<file path="src/rtl/decode_stage.sv">
// Single-cycle registered RV32/RV64 instruction decode stage with valid/ready
// handshakes; classifies format, extracts fields and builds the sign-extended immediate.
module decode_stage #(
  parameter int XLEN           = 32,
  parameter int REG_ADDR_WIDTH = 5
) (
  input  logic                      clk,
  input  logic                      rst,
  input  logic                      flush,
  input  logic                      in_valid,
  output logic                      in_ready,
  input  logic [31:0]               in_instr,
  input  logic [XLEN-1:0]           in_pc,
  output logic                      out_valid,
  input  logic                      out_ready,
  output logic [XLEN-1:0]           out_pc,
  output logic [6:0]                out_opcode,
  output logic [2:0]                out_funct3,
  output logic [6:0]                out_funct7,
  output logic [REG_ADDR_WIDTH-1:0] out_rs1_addr,
  output logic [REG_ADDR_WIDTH-1:0] out_rs2_addr,
  output logic [REG_ADDR_WIDTH-1:0] out_rd_addr,
  output logic                      out_rs1_used,
  output logic                      out_rs2_used,
  output logic                      out_rd_we,
  output logic [XLEN-1:0]           out_imm,
  output logic [2:0]                out_fmt,
  output logic                      out_illegal
);

  // Handshake: an instruction transfers on in_valid && in_ready; the held one
  // leaves on out_valid && out_ready; in_ready = !out_valid || out_ready.
  typedef enum logic [2:0] {
    FMT_R    = 3'd0,
    FMT_I    = 3'd1,
    FMT_S    = 3'd2,
    FMT_B    = 3'd3,
    FMT_U    = 3'd4,
    FMT_J    = 3'd5,
    FMT_NONE = 3'd7
  } fmt_e;

  logic                      valid_q;
  logic [XLEN-1:0]           pc_q;
  logic [6:0]                opcode_q;
  logic [2:0]                funct3_q;
  logic [6:0]                funct7_q;
  logic [REG_ADDR_WIDTH-1:0] rs1_q, rs2_q, rd_q;
  logic                      rs1_used_q, rs2_used_q, rd_we_q;
  logic [XLEN-1:0]           imm_q;
  fmt_e                      fmt_q;
  logic                      illegal_q;

  fmt_e                      fmt_d;
  logic                      rs1_used_d, rs2_used_d, rd_we_d, illegal_d;
  logic [31:0]               imm32;
  logic [XLEN-1:0]           imm_d;
  logic                      is_fence;
  logic [6:0]                opcode, funct7;
  logic                      accept;

  assign opcode   = in_instr[6:0];
  assign funct7   = in_instr[31:25];
  assign in_ready = !valid_q || out_ready;
  assign accept   = in_valid && in_ready;

  always_comb begin
    fmt_d      = FMT_NONE;
    is_fence   = 1'b0;
    rs1_used_d = 1'b0;
    rs2_used_d = 1'b0;
    rd_we_d    = 1'b0;
    imm32      = 32'd0;
    if (in_instr[1:0] == 2'b11) begin
      case (opcode)
        7'b0110011: if (funct7 == 7'b0000000 || funct7 == 7'b0100000) fmt_d = FMT_R;
        7'b0010011, 7'b0000011, 7'b1100111, 7'b1110011: fmt_d = FMT_I;
        7'b0001111: begin
          fmt_d    = FMT_I;
          is_fence = 1'b1;
        end
        7'b0100011: fmt_d = FMT_S;
        7'b1100011: fmt_d = FMT_B;
        7'b0110111, 7'b0010111: fmt_d = FMT_U;
        7'b1101111: fmt_d = FMT_J;
        default: fmt_d = FMT_NONE;
      endcase
    end
    case (fmt_d)
      FMT_R: begin
        rs1_used_d = 1'b1;
        rs2_used_d = 1'b1;
        rd_we_d    = 1'b1;
      end
      FMT_I: begin
        rs1_used_d = !is_fence;
        rd_we_d    = 1'b1;
        imm32      = {{20{in_instr[31]}}, in_instr[31:20]};
      end
      FMT_S: begin
        rs1_used_d = 1'b1;
        rs2_used_d = 1'b1;
        imm32      = {{20{in_instr[31]}}, in_instr[31:25], in_instr[11:7]};
      end
      FMT_B: begin
        rs1_used_d = 1'b1;
        rs2_used_d = 1'b1;
        imm32      = {{19{in_instr[31]}}, in_instr[31], in_instr[7],
                      in_instr[30:25], in_instr[11:8], 1'b0};
      end
      FMT_U: begin
        rd_we_d = 1'b1;
        imm32   = {in_instr[31:12], 12'd0};
      end
      FMT_J: begin
        rd_we_d = 1'b1;
        imm32   = {{11{in_instr[31]}}, in_instr[31], in_instr[19:12],
                   in_instr[20], in_instr[30:21], 1'b0};
      end
      default: imm32 = 32'd0;
    endcase
    // Writes to x0 are architecturally discarded, so hazard logic must not see them.
    if (in_instr[11:7] == 5'd0) rd_we_d = 1'b0;
    illegal_d = (fmt_d == FMT_NONE);
  end

  assign imm_d = XLEN'($signed(imm32));

  always_ff @(posedge clk) begin
    if (rst) begin
      valid_q    <= 1'b0;
      pc_q       <= '0;
      opcode_q   <= '0;
      funct3_q   <= '0;
      funct7_q   <= '0;
      rs1_q      <= '0;
      rs2_q      <= '0;
      rd_q       <= '0;
      rs1_used_q <= 1'b0;
      rs2_used_q <= 1'b0;
      rd_we_q    <= 1'b0;
      imm_q      <= '0;
      fmt_q      <= FMT_NONE;
      illegal_q  <= 1'b0;
    end else if (flush) begin
      // Flush kills both the held and the incoming instruction; fields keep old values.
      valid_q <= 1'b0;
    end else if (accept) begin
      valid_q    <= 1'b1;
      pc_q       <= in_pc;
      opcode_q   <= opcode;
      funct3_q   <= in_instr[14:12];
      funct7_q   <= funct7;
      rs1_q      <= REG_ADDR_WIDTH'(in_instr[19:15]);
      rs2_q      <= REG_ADDR_WIDTH'(in_instr[24:20]);
      rd_q       <= REG_ADDR_WIDTH'(in_instr[11:7]);
      rs1_used_q <= rs1_used_d;
      rs2_used_q <= rs2_used_d;
      rd_we_q    <= rd_we_d;
      imm_q      <= imm_d;
      fmt_q      <= fmt_d;
      illegal_q  <= illegal_d;
    end else if (out_ready) begin
      valid_q <= 1'b0;
    end
  end

  assign out_valid    = valid_q;
  assign out_pc       = pc_q;
  assign out_opcode   = opcode_q;
  assign out_funct3   = funct3_q;
  assign out_funct7   = funct7_q;
  assign out_rs1_addr = rs1_q;
  assign out_rs2_addr = rs2_q;
  assign out_rd_addr  = rd_q;
  assign out_rs1_used = rs1_used_q;
  assign out_rs2_used = rs2_used_q;
  assign out_rd_we    = rd_we_q;
  assign out_imm      = imm_q;
  assign out_fmt      = fmt_q;
  assign out_illegal  = illegal_q;

endmodule

</file>
<file path="config.mk">
export PLATFORM = asap7
export DESIGN_NAME = decode_stage
export DESIGN_NICKNAME = d
export VERILOG_FILES = /design/src/rtl/decode_stage.sv
export SDC_FILE = /design/constraint.sdc
export NUM_CORES = 1
export LEC_CHECK = 0
export ABC_AREA = 1
export BUFFER_PORTS_ARGS = -buffer_cell BUFx4_ASAP7_75t_R
export CORE_ASPECT_RATIO = 0.75
export CORE_MARGIN = 2
export CORE_UTILIZATION = 48
export CORNER = BC
export CTS_CLUSTER_DIAMETER = 20
export DETAILED_ROUTE_END_ITERATION = 7
export PLACE_DENSITY = 0.75
export SYNTH_ARGS = -nofsm -noshare
export SYNTH_HDL_FRONTEND = slang
export SYNTH_SLANG_ARGS = --single-unit
</file>
<file path="constraint.sdc">
# times in ps, capacitances in fF
create_clock -name clk -period 150 [get_ports clk]
set_input_delay 15 -clock clk [delete_from_list [all_inputs] [get_ports clk]]
set_output_delay 15 -clock clk [all_outputs]
set_load 1 [all_outputs]
</file>
==> impl_metrics.py, run 1 <==
metrics = {
    "routing": {
        "wl_m4_um": 192,
        "antenna_left": 0,
        "drt-initial-drc-count": 72,
        "via_count": 6287,
        "route.detailed.drc": 0,
        "wl_m3_um": 971,
        "wl_per_cell_um": 2.02,
        "vias_per_cell": 6.27,
        "routed_wl_mm": 2.03,
        "dr.pass1.iters": 4,
        "wl_m2_um": 721,
    },
    "floorplan": {
        "initial_core_util_pct": 50.2,
        "fp.dieH_um": 14.7,
        "die_area_um2": 267,
        "rows": 38,
        "pin_count": 174,
        "die_w_um": 18.2,
        "coreArea_um2": 145,
    },
    "timing": {
        "rsz0062_at_grt": "true",
        "fin_skew_ps": 2.98,
        "holdWs_ps": 4.44,
        "final_max_slew_viol_count": 0,
        "setup_violations": 104,
        "final.period_utilization_pct": 117,
        "worst_slack_ps": -24.8,
        "slew_headroom_pct": 83.6,
        "clock.fmax_mhz": 5720,
        "hold_violations": 0,
        "period_needed_ps": 175,
        "worst_pin_slew_ps": 52.5,
    },
    "power": {
        "switchingPower_uw": 678,
        "p_int_mw": 1.86,
        "max-vdd-ir-drop_uv": 9190,
        "p_sw_share_pct": 26.7,
        "combPwrFrac_pct": 23.5,
        "pwr-share-seq_pct": 44.5,
        "clkPwrFrac_pct": 32.0,
        "power.leakage_nw": 75.1,
        "power.density_nw_per_um2": 23300,
        "p_total_mw": 2.54,
    },
    "synthesis": {
        "mappedNetlistArea_um2": 72.8,
        "syn_inst": 588,
        "ys_ff_latch": 104,
        "yosysWarnings": 1,
        "syn_nets": 657,
        "avgSynthCellArea_um2": 0.124,
        "yosysSeqAreaShare_pct": 41.6,
        "ys_types": 29,
    },
    "clock_tree": {
        "clk_latency_ps": 51,
        "h-tree-depth": 3,
        "numCtsBuffers": 9,
        "cts_tree": "built",
        "clock_sinks": 104,
        "cts.clk_slew.worst_paths_ps": 25,
        "cts-root-buf": "BUFx4",
        "clock_path_buffers": 2,
    },
    "place": {
        "io_buffers": 173,
        "dpl_cell_area_um2": 96.2,
        "dp_hpwl_mm": 1.50,
        "globalplace.congestion": 0.554,
    },
    "min_path": {
        "min_path_type": "in2reg",
    },
    "critical_path": {
        "worstPathMaxFanout": 39,
        "cp-start-kind": "register",
        "arrival_ps": 218,
        "cp-end-kind": "register",
        "required_ps": 193,
        "critical_path_class": "reg2reg",
    },
    "cells_and_area": {
        "seqCellArea_um2": 30.3,
        "area_growth_pct": 49.6,
        "final_area_um2": 109,
        "layout.nets": 991,
        "layout-drive-gt1-share_pct": 59.1,
        "nFillCells": 716,
        "multi_input_area_um2": 34.2,
        "num_antenna_cells": 0,
    },
    "status": {
        "outcome": "complete, but fails checks",
        "violations": "setup timing",
    },
    "grt": {
        "gr-usage-m2_pct": 18.8,
        "grt_use_m3_pct": 18.9,
        "grt_pass1_vias": 6098,
        "grtUsagem4_pct": 3.39,
        "grt_remaining_overflow": 0,
        "grt.busiest_layer": "M3",
        "grt_first_pass_wirelength_mm": 3.13,
        "grt_max_degree": 40,
        "grt_util_all_layers_pct": 9.19,
    },
    "job": {
        "maxCapViolCount": 0,
    },
}
-- stage by stage --
step,std cells,utilization (%),setup TNS [ps],setup WS (ps)
final,1003,75.1,-1610,-24.8
after global routing,1003,75.1,-2131,-27.3
after CTS,997,74.4,-991,-16.0
after detailed placement,863,66.3,-1335,-25.4
after global placement,863,66.3,-1193,-22.0
after floorplan,588,-,-585,-8.47
-- metal layers --
metal	share of wire (%)	vias up
M2	36	3284
M6	0	0
M7	0	-
M3	48	373
M4	9.5	133
M5	7.0	2
M1	-	2495
-- placed cells by master (no fill, tap or decap), drive strengths merged, types with 4 or more instances in the layout --
cell type / n
AND3: 4
DFFHQN: 104
INV: 124
OA21: 115
NAND2: 54
BUF: 370
AO21: 25
AOI22: 8
AND2: 25
NOR2: 43
OAI21: 9
AOI21: 34
NAND3: 4
-- cell families (layout without fill, tap and decap cells) --
family | Yosys count | count (layout) | synth area share (%)
AOI/OAI and AO/OA | 193 | 193 | 28.1
DFF | 104 | 104 | 41.6
buffers and inverters | 157 | 496 | 11.8
and+or+nand+nor | 134 | 134 | 18.4
-- power groups by stage --
stage | registers, mW | logic (mW) | clock network, mW
after floorplan | 1.17 | 0.305 | 0
after global placement | 1.17 | 0.511 | 0
after detailed placement | 1.17 | 0.515 | 0
after CTS | 1.13 | 0.588 | 0.815
after global routing | 1.13 | 0.622 | 0.846
final | 1.13 | 0.597 | 0.812
-- critical path: stages (launching register included) --
cell	delay [ps]
DFFHQNx1	41
INVx2	9
NAND2x2	11
AND3x4	29
BUFx12f	20
OA21x2	25
OA21x2	16
-- cells in the mapped netlist --
cell type / count / area, um^2
OA22x2: 1 / 0.146
BUFx3: 9 / 0.787
BUFx6f: 4 / 0.583
INVx4: 1 / 0.0875
OR5x1: 1 / 0.117
OA21x2: 115 / 11.7
AOI221x1: 1 / 0.204
NAND2x1: 43 / 3.76
INVx5: 2 / 0.204
AND3x1: 3 / 0.262
NOR3x1: 2 / 0.321
NOR2x1: 34 / 2.97
DFFHQNx1: 104 / 30.3
NOR2x2: 9 / 1.31
INVx2: 3 / 0.175
AND2x2: 24 / 2.10
AOI22x1: 8 / 1.17
AND2x4: 1 / 0.146
AOI21x1: 34 / 3.97
OAI21x1: 9 / 1.05
NAND2x2: 11 / 1.60
AO21x1: 25 / 2.19
INVx3: 2 / 0.146
AND3x2: 1 / 0.102
NAND3x1: 4 / 0.642
INVx1: 114 / 4.99
BUFx2: 21 / 1.53
BUFx4f: 1 / 0.117
OR2x2: 1 / 0.0875
-- registers in the layout, indices dropped and copies added, names as in the netlist --
signal / cells
out_imm: 32
out_pc: 32
out_funct7: 7
out_opcode: 7
out_rd_addr: 5
out_rs1_addr: 5
out_rs2_addr: 5
out_fmt: 3
out_funct3: 3
out_illegal: 1
out_rd_we: 1
out_rs1_used: 1
out_rs2_used: 1
out_valid: 1
-- cell type report --
type / instances / share of cell area, %
clock buffer: 12 / 1.86
clock inverter: 4 / 0.883
inverter: 122 / 5.22
multi-input combinational: 327 / 31.4
sequential: 104 / 27.8
tap: 76 / 2.03
timing repair buffer: 358 / 30.8
-- timing repair --
action | in CTS | in global routing
gates resized for setup | 7 | 7
hold endpoints to repair | 86 | 2
endpoints found under the setup margin | 100 | 104
pin swaps | 1 | 4
hold buffers | 116 | 2
cloned | 1 | 1
setup buffers | 1 | 3
-- path summary, 6_finish.rpt --
path | start | endpoint | slack [ps] | cells past startpoint
worst min-delay path | in_pc[11] | out_pc[11]$_SDFFE_PP0P_ | 4 | 4
worst max-delay path | out_valid$_SDFFE_PP0P_ | out_opcode[2]$_SDFFE_PP0P_ | -25 | 6
worst min register to register | out_fmt[0]$_SDFFE_PP1P_ | out_fmt[0]$_SDFFE_PP1P_ | 46 | 3
worst max register to register | out_valid$_SDFFE_PP0P_ | out_opcode[2]$_SDFFE_PP0P_ | -25 | 6
No activity file was read; power rests on OpenSTA's default activity.
==> run 2, diff against run 1 <==
CAP_MARGIN = 20   (was not set)
RECOVER_POWER = 50   (was not set)
TNS_END_PERCENT = 10   (was not set)
==> run 2 against run 1 <==
Against the previous run:
- the run still ends with setup timing unresolved
- utilization increased by 0.96 points
- global-route usage increased by 0.12 points
- worst hold slack got worse by 1.3 ps
- fmax increased by 2.7%
- clock power decreased by 29%
- clock skew decreased by 0.23 ps
- cell area increased by 1.3%
- first-iteration DRC count increased by 44%
- sequential power about the same
- non-clock buffer count increased by 6
- critical path type unchanged
- critical endpoint is now out_rs2_used$_SDFFE_PP0P_
==> impl_metrics.py, run 2 (synthesis results as in run 1) <==
metrics = {
    "timing": {
        "period_needed_ps": 170,
        "fin_tns_setup_ps": -1235,
        "final_max_slew_viol_count": 0,
        "worst_pin_slew_ps": 51.4,
        "slew_headroom_pct": 83.9,
        "setup_violations": 103,
        "rsz0062_at_grt": "true",
        "worst_slack_ps": -20.2,
        "final.period_utilization_pct": 113,
        "hold_violations": 0,
        "fin_skew_ps": 2.75,
        "clock.fmax_mhz": 5880,
    },
    "cells_and_area": {
        "final_core_util_pct": 76.0,
        "final_common_cell": "BUFx4",
        "layout.nets": 998,
        "final_area_um2": 110,
        "area_growth_pct": 51.5,
        "layout-drive-gt1-share_pct": 60.2,
        "final_cell_mix": "182 x BUFx4, 115 x OA21x2, 115 x BUFx2, 113 x INVx1, 104 x DFFHQNx1",
        "num_antenna_cells": 0,
    },
    "grt": {
        "grt_remaining_overflow": 0,
        "grt_first_pass_wirelength_mm": 3.17,
        "grt_pass1_vias": 6106,
        "grt_util_all_layers_pct": 9.31,
        "grt_max_degree": 33,
    },
    "floorplan": {
        "pin_count": 174,
        "die_area_um2": 267,
        "initial_core_util_pct": 50.2,
        "die_w_um": 18.2,
        "rows": 38,
        "fp.dieH_um": 14.7,
        "coreArea_um2": 145,
    },
    "power": {
        "max-vdd-ir-drop_uv": 9310,
        "power.leakage_nw": 77.4,
        "power.density_nw_per_um2": 21100,
        "p_total_mw": 2.33,
    },
    "critical_path": {
        "required_ps": 188,
        "cp-start-kind": "register",
        "critical_path_class": "reg2reg",
        "cp-end-kind": "register",
        "worstPathMaxFanout": 7,
        "arrival_ps": 208,
    },
    "routing": {
        "vias_per_cell": 6.12,
        "route.detailed.drc": 0,
        "wl_m2_um": 714,
        "drt-initial-drc-count": 104,
        "wl_m3_um": 986,
        "routed_wl_mm": 2.04,
        "antenna_left": 0,
        "via_count": 6184,
        "wl_m4_um": 198,
        "wl_per_cell_um": 2.02,
        "dr.pass1.iters": 3,
    },
    "place": {
        "dp_hpwl_mm": 1.49,
        "pre_cts_slack_ps": -25.5,
        "globalplace.congestion": 0.555,
        "dpl_cell_area_um2": 97.0,
        "io_buffers": 173,
    },
    "clock_tree": {
        "clk_latency_ps": 50,
        "cts-root-buf": "BUFx4",
        "h-tree-depth": 3,
        "numCtsBuffers": 9,
        "clock_sinks": 104,
        "cts.clk_slew.worst_paths_ps": 23,
        "clock_path_buffers": 2,
        "cts_tree": "built",
    },
    "status": {
        "outcome": "complete, but fails checks",
        "violations": "setup timing",
    },
    "min_path": {
        "min_path_type": "in2reg",
    },
    "job": {
        "maxCapViolCount": 0,
    },
}
==> run 2: changes by cell type in the layout (fill, tap and decap cells not counted), sizes merged <==
cell	delta
INV	+2
BUF	+5
AND3	+1
CKINVDC	-1
==> run 2: metrics by stage <==
step                      hold WS [ps]  cells
after CTS                        0.696   1009
after detailed placement          37.6    871
after global placement            37.5    871
final                             3.13   1010
after floorplan                   17.1    588
after global routing              1.05   1010
==> run 2: cell type report <==
class                      count  area [um^2]
clock buffer                  11         1.15
clock inverter                 5        0.671
fill                         683         34.8
inverter                     122         5.70
multi-input combinational    328         35.6
sequential                   104         30.3
tap                           76         2.22
timing repair buffer         364         34.7
==> run 2: worst paths after layout <==
| kind | end | depth (start not counted) | slack [ps] | from |
|---|---|---|---|---|
| min | out_opcode[4]$_SDFFE_PP0P_ | 3 | 3 | in_instr[4] |
| max | out_rs2_used$_SDFFE_PP0P_ | 8 | -20 | out_valid$_SDFFE_PP0P_ |
| min reg2reg | out_imm[26]$_SDFFE_PP0P_ | 2 | 46 | out_imm[26]$_SDFFE_PP0P_ |
| max reg2reg | out_rs2_used$_SDFFE_PP0P_ | 8 | -20 | out_valid$_SDFFE_PP0P_ |
==> run 2: critical path: stages (launching register included) <==
cell      delay, ps
DFFHQNx1         41
INVx2             9
NAND2x2          10
AND3x4           29
BUFx12f          18
BUFx12f          15
BUFx6f           12
NAND3x1           9
AOI21x1           9
==> run 2: power breakdown <==
group          switching [mW]  total, mW  internal (mW)
sequential             0.0219       1.13           1.11
combinational           0.251      0.619          0.368
clock                   0.378      0.580          0.202
total                   0.651       2.33           1.68
==> run 2: metal layers <==
layer	share of wire [%]	global-route usage, %
M7	0	0
M6	0	0
M5	6.7	3.91
M4	9.7	3.51
M3	48	19.2
M2	35	18.7
==> run 2: repair_timing <==
action                     in CTS  in global routing
hold endpoints to repair       82                  1
setup buffers                   6                  0
pin swaps                      28                  6
gates resized for setup        38                  3
setup endpoints to repair     102                104
cloned                          2                  0
hold buffers                  114                  1
==> run 3, diff against run 2 <==
ABC_AREA = not set   (was 1)
CORE_UTILIZATION = 47   (was 48)
PLACE_DENSITY = 0.74   (was 0.75)
==> run 3 against run 2 <==
Against the previous run:
- utilization shrank 7.6 points
- worst hold slack got worse by 0.52 ps
- clock power is 23% higher
- sequential cell count stayed put
- count of clock-buffer cells in the layout grew 1
- largest power group unchanged
- cell area down 14%
- sequential share of layout area rose by 4.6 points
- largest cell class is now registers
- synthesized cell count down 8.3%
- the flow still finishes with violations (setup timing)
==> impl_metrics.py, run 3 <==
metrics = {
    "status": {
        "outcome": "complete, but fails checks",
        "violations": "setup timing",
    },
    "clock_tree": {
        "clk_latency_ps": 50,
        "clock_sinks": 104,
        "h-tree-depth": 3,
        "cts-root-buf": "BUFx4",
        "cts.clk_slew.worst_paths_ps": 23,
        "numCtsBuffers": 9,
        "cts_tree": "built",
        "clock_path_buffers": 2,
    },
    "timing": {
        "worst_slack_ps": -25.6,
        "period_needed_ps": 176,
        "worst_pin_slew_ps": 41.9,
        "slew_headroom_pct": 86.9,
        "final.period_utilization_pct": 117,
        "rsz0062_at_grt": "true",
        "final_max_slew_viol_count": 0,
        "clock.fmax_mhz": 5700,
        "holdWs_ps": 2.61,
        "hold_violations": 0,
        "fin_skew_ps": 3.27,
        "setup_violations": 104,
        "fin_tns_setup_ps": -1439,
    },
    "routing": {
        "vias_per_cell": 6.78,
        "route.detailed.drc": 0,
        "dr.pass1.iters": 4,
        "via_count": 5681,
        "antenna_left": 0,
        "wl_per_cell_um": 2.19,
        "drt-initial-drc-count": 166,
        "routed_wl_mm": 1.84,
    },
    "critical_path": {
        "r2r_slack_ps": -26,
        "required_ps": 188,
        "r2r_end": "out_imm[12]$_SDFFE_PP0P_",
        "cp-end-kind": "register",
        "r2r-start": "out_valid$_SDFFE_PP0P_",
        "slowest_delay_ps": 43,
        "crit_chain": "NOR2x1, OR3x2, AO21x2, OR3x1, BUFx6f, AOI21x1",
        "arrival_ps": 214,
        "worstPathMaxFanout": 8,
        "critical_path_class": "reg2reg",
        "cp-start-kind": "register",
        "reg2regPathDepth": 6,
        "critPathSlowestCell": "DFFHQNx1",
    },
    "grt": {
        "grt_remaining_overflow": 0,
        "grt_pass1_vias": 5280,
        "grt_first_pass_wirelength_mm": 2.79,
        "grt_max_degree": 36,
        "grt_util_all_layers_pct": 8.37,
    },
    "place": {
        "io_buffers": 173,
        "dpl_cell_area_um2": 89.7,
        "globalplace.congestion": 0.554,
        "post-place-cells": 795,
        "pre_cts_slack_ps": -32.0,
        "dp_hpwl_mm": 1.45,
    },
    "cells_and_area": {
        "stdcell_count": 838,
        "num_antenna_cells": 0,
        "layout.nets": 828,
        "final_cell_mix": "183 x BUFx4, 115 x INVx1, 104 x DFFHQNx1, 70 x OA211x2, 44 x OR2x2",
        "final_area_um2": 94.5,
        "layout-drive-gt1-share_pct": 58.6,
        "final_core_util_pct": 68.4,
        "area_growth_pct": 38.9,
        "final_common_cell": "BUFx4",
        "nFillCells": 733,
    },
    "power": {
        "switchingPower_uw": 588,
        "power.leakage_nw": 65.7,
        "pwr-share-seq_pct": 48.4,
        "max-vdd-ir-drop_uv": 8350,
        "p_int_mw": 1.75,
        "p_sw_share_pct": 25.2,
        "p_total_mw": 2.34,
        "clkPwrFrac_pct": 30.5,
        "combPwrFrac_pct": 21.2,
        "power.density_nw_per_um2": 24700,
    },
    "min_path": {
        "min_from": "in_instr[29]",
        "hold_depth": 3,
        "min_path_type": "in2reg",
        "hold_end": "out_funct7[4]$_SDFFE_PP0P_",
    },
    "synthesis": {
        "yosys.area.top_type": "DFFHQNx1",
        "mappedNetlistArea_um2": 68.0,
        "avgSynthCellArea_um2": 0.126,
        "yosysWarnings": 1,
        "ys_types": 31,
        "synth_flop_cell": "DFFHQNx1",
        "syn_nets": 608,
        "async_flop_share_pct": 0,
        "yosysMostFrequentCell": "INVx1",
        "syn_inst": 539,
        "synthTopCellsByArea": "DFFHQNx1 45%, OA211x2 12%, INVx1 7.5%",
        "netlist.area_leader.share_pct": 44.6,
        "synth_commonest_cells": "116 x INVx1, 104 x DFFHQNx1, 70 x OA211x2",
        "ys_ff_latch": 104,
        "yosysSeqAreaShare_pct": 44.6,
    },
    "floorplan": {
        "coreArea_um2": 138,
        "die_w_um": 17.9,
        "rows": 37,
        "fp.dieH_um": 14.4,
        "initial_core_util_pct": 49.3,
        "die_area_um2": 258,
        "pin_count": 174,
    },
    "job": {
        "maxCapViolCount": 0,
    },
}
[run 3: worst max-delay path: cells and delay by family, from the launching register on]
family,cells,cell delay [ps]
AO/OA/AOI/OAI,2,34
flip-flops,1,43
AND/OR/NAND/NOR,3,65
buffers and inverters,1,17
[run 3: layer usage]
metal | share of wire [%] | routed length, um | GRT usage [%]
M6 | 0 | 0 | 0
M3 | 45 | 826 | 16.0
M2 | 36 | 660 | 17.5
M7 | 0 | 0 | 0
M5 | 6.1 | 113 | 3.18
M4 | 13 | 238 | 4.40
[run 3: area by class of cell]
type                            count  area [um^2]  area share [%]
Timing Repair Buffer              248         25.2            26.7
Inverter                          116         5.09            5.38
Tap cell                           74         2.16            2.28
Clock buffer                       12         1.82            1.93
Clock inverter                      4        0.365           0.386
Multi-Input combinational cell    280         29.6            31.3
Sequential cell                   104         30.3            32.1
[run 3: power groups by stage]
stage	combinational (mW)	sequential (mW)	clock, mW
6_report	0.495	1.13	0.712
5_1_grt	0.518	1.13	0.742
4_1_cts	0.491	1.13	0.717
3_5_place_dp	0.472	1.17	0
3_3_place_gp	0.468	1.17	0
2_1_floorplan	0.248	1.17	0
[run 3: worst max-delay path by stage]
| stage | cells after the start | slack (ps) | endpoint | from |
|---|---|---|---|---|
| after global routing | 6 | -30 | out_imm[13]$_SDFFE_PP0P_ | out_valid$_SDFFE_PP0P_ |
| after global placement | 7 | -30 | out_imm[4]$_SDFFE_PP0P_ | in_instr[6] |
| final | 6 | -26 | out_imm[12]$_SDFFE_PP0P_ | out_valid$_SDFFE_PP0P_ |
| after floorplan | 6 | -22 | out_imm[12]$_SDFFE_PP0P_ | out_valid$_SDFFE_PP0P_ |
| after detailed placement | 7 | -32 | out_imm[4]$_SDFFE_PP0P_ | in_instr[6] |
| after CTS | 6 | -22 | out_imm[12]$_SDFFE_PP0P_ | out_valid$_SDFFE_PP0P_ |
[run 3: logic make-up (layout without fill, tap and decap cells)]
group / after synthesis / in the layout / share of synthesized area [%]
simple gates: 124 / 124 / 16.9
flops: 104 / 104 / 44.6
compound gates: 156 / 156 / 26.4
buf+inv: 155 / 380 / 12.1
[run 3: timing repair]
action	in CTS	in global routing
endpoints found under the hold margin	37	1
gates resized for setup	6	4
setup buffers	1	0
pin swaps	8	6
endpoints found under the setup margin	99	105
hold buffers	22	1
gates cloned	0	3
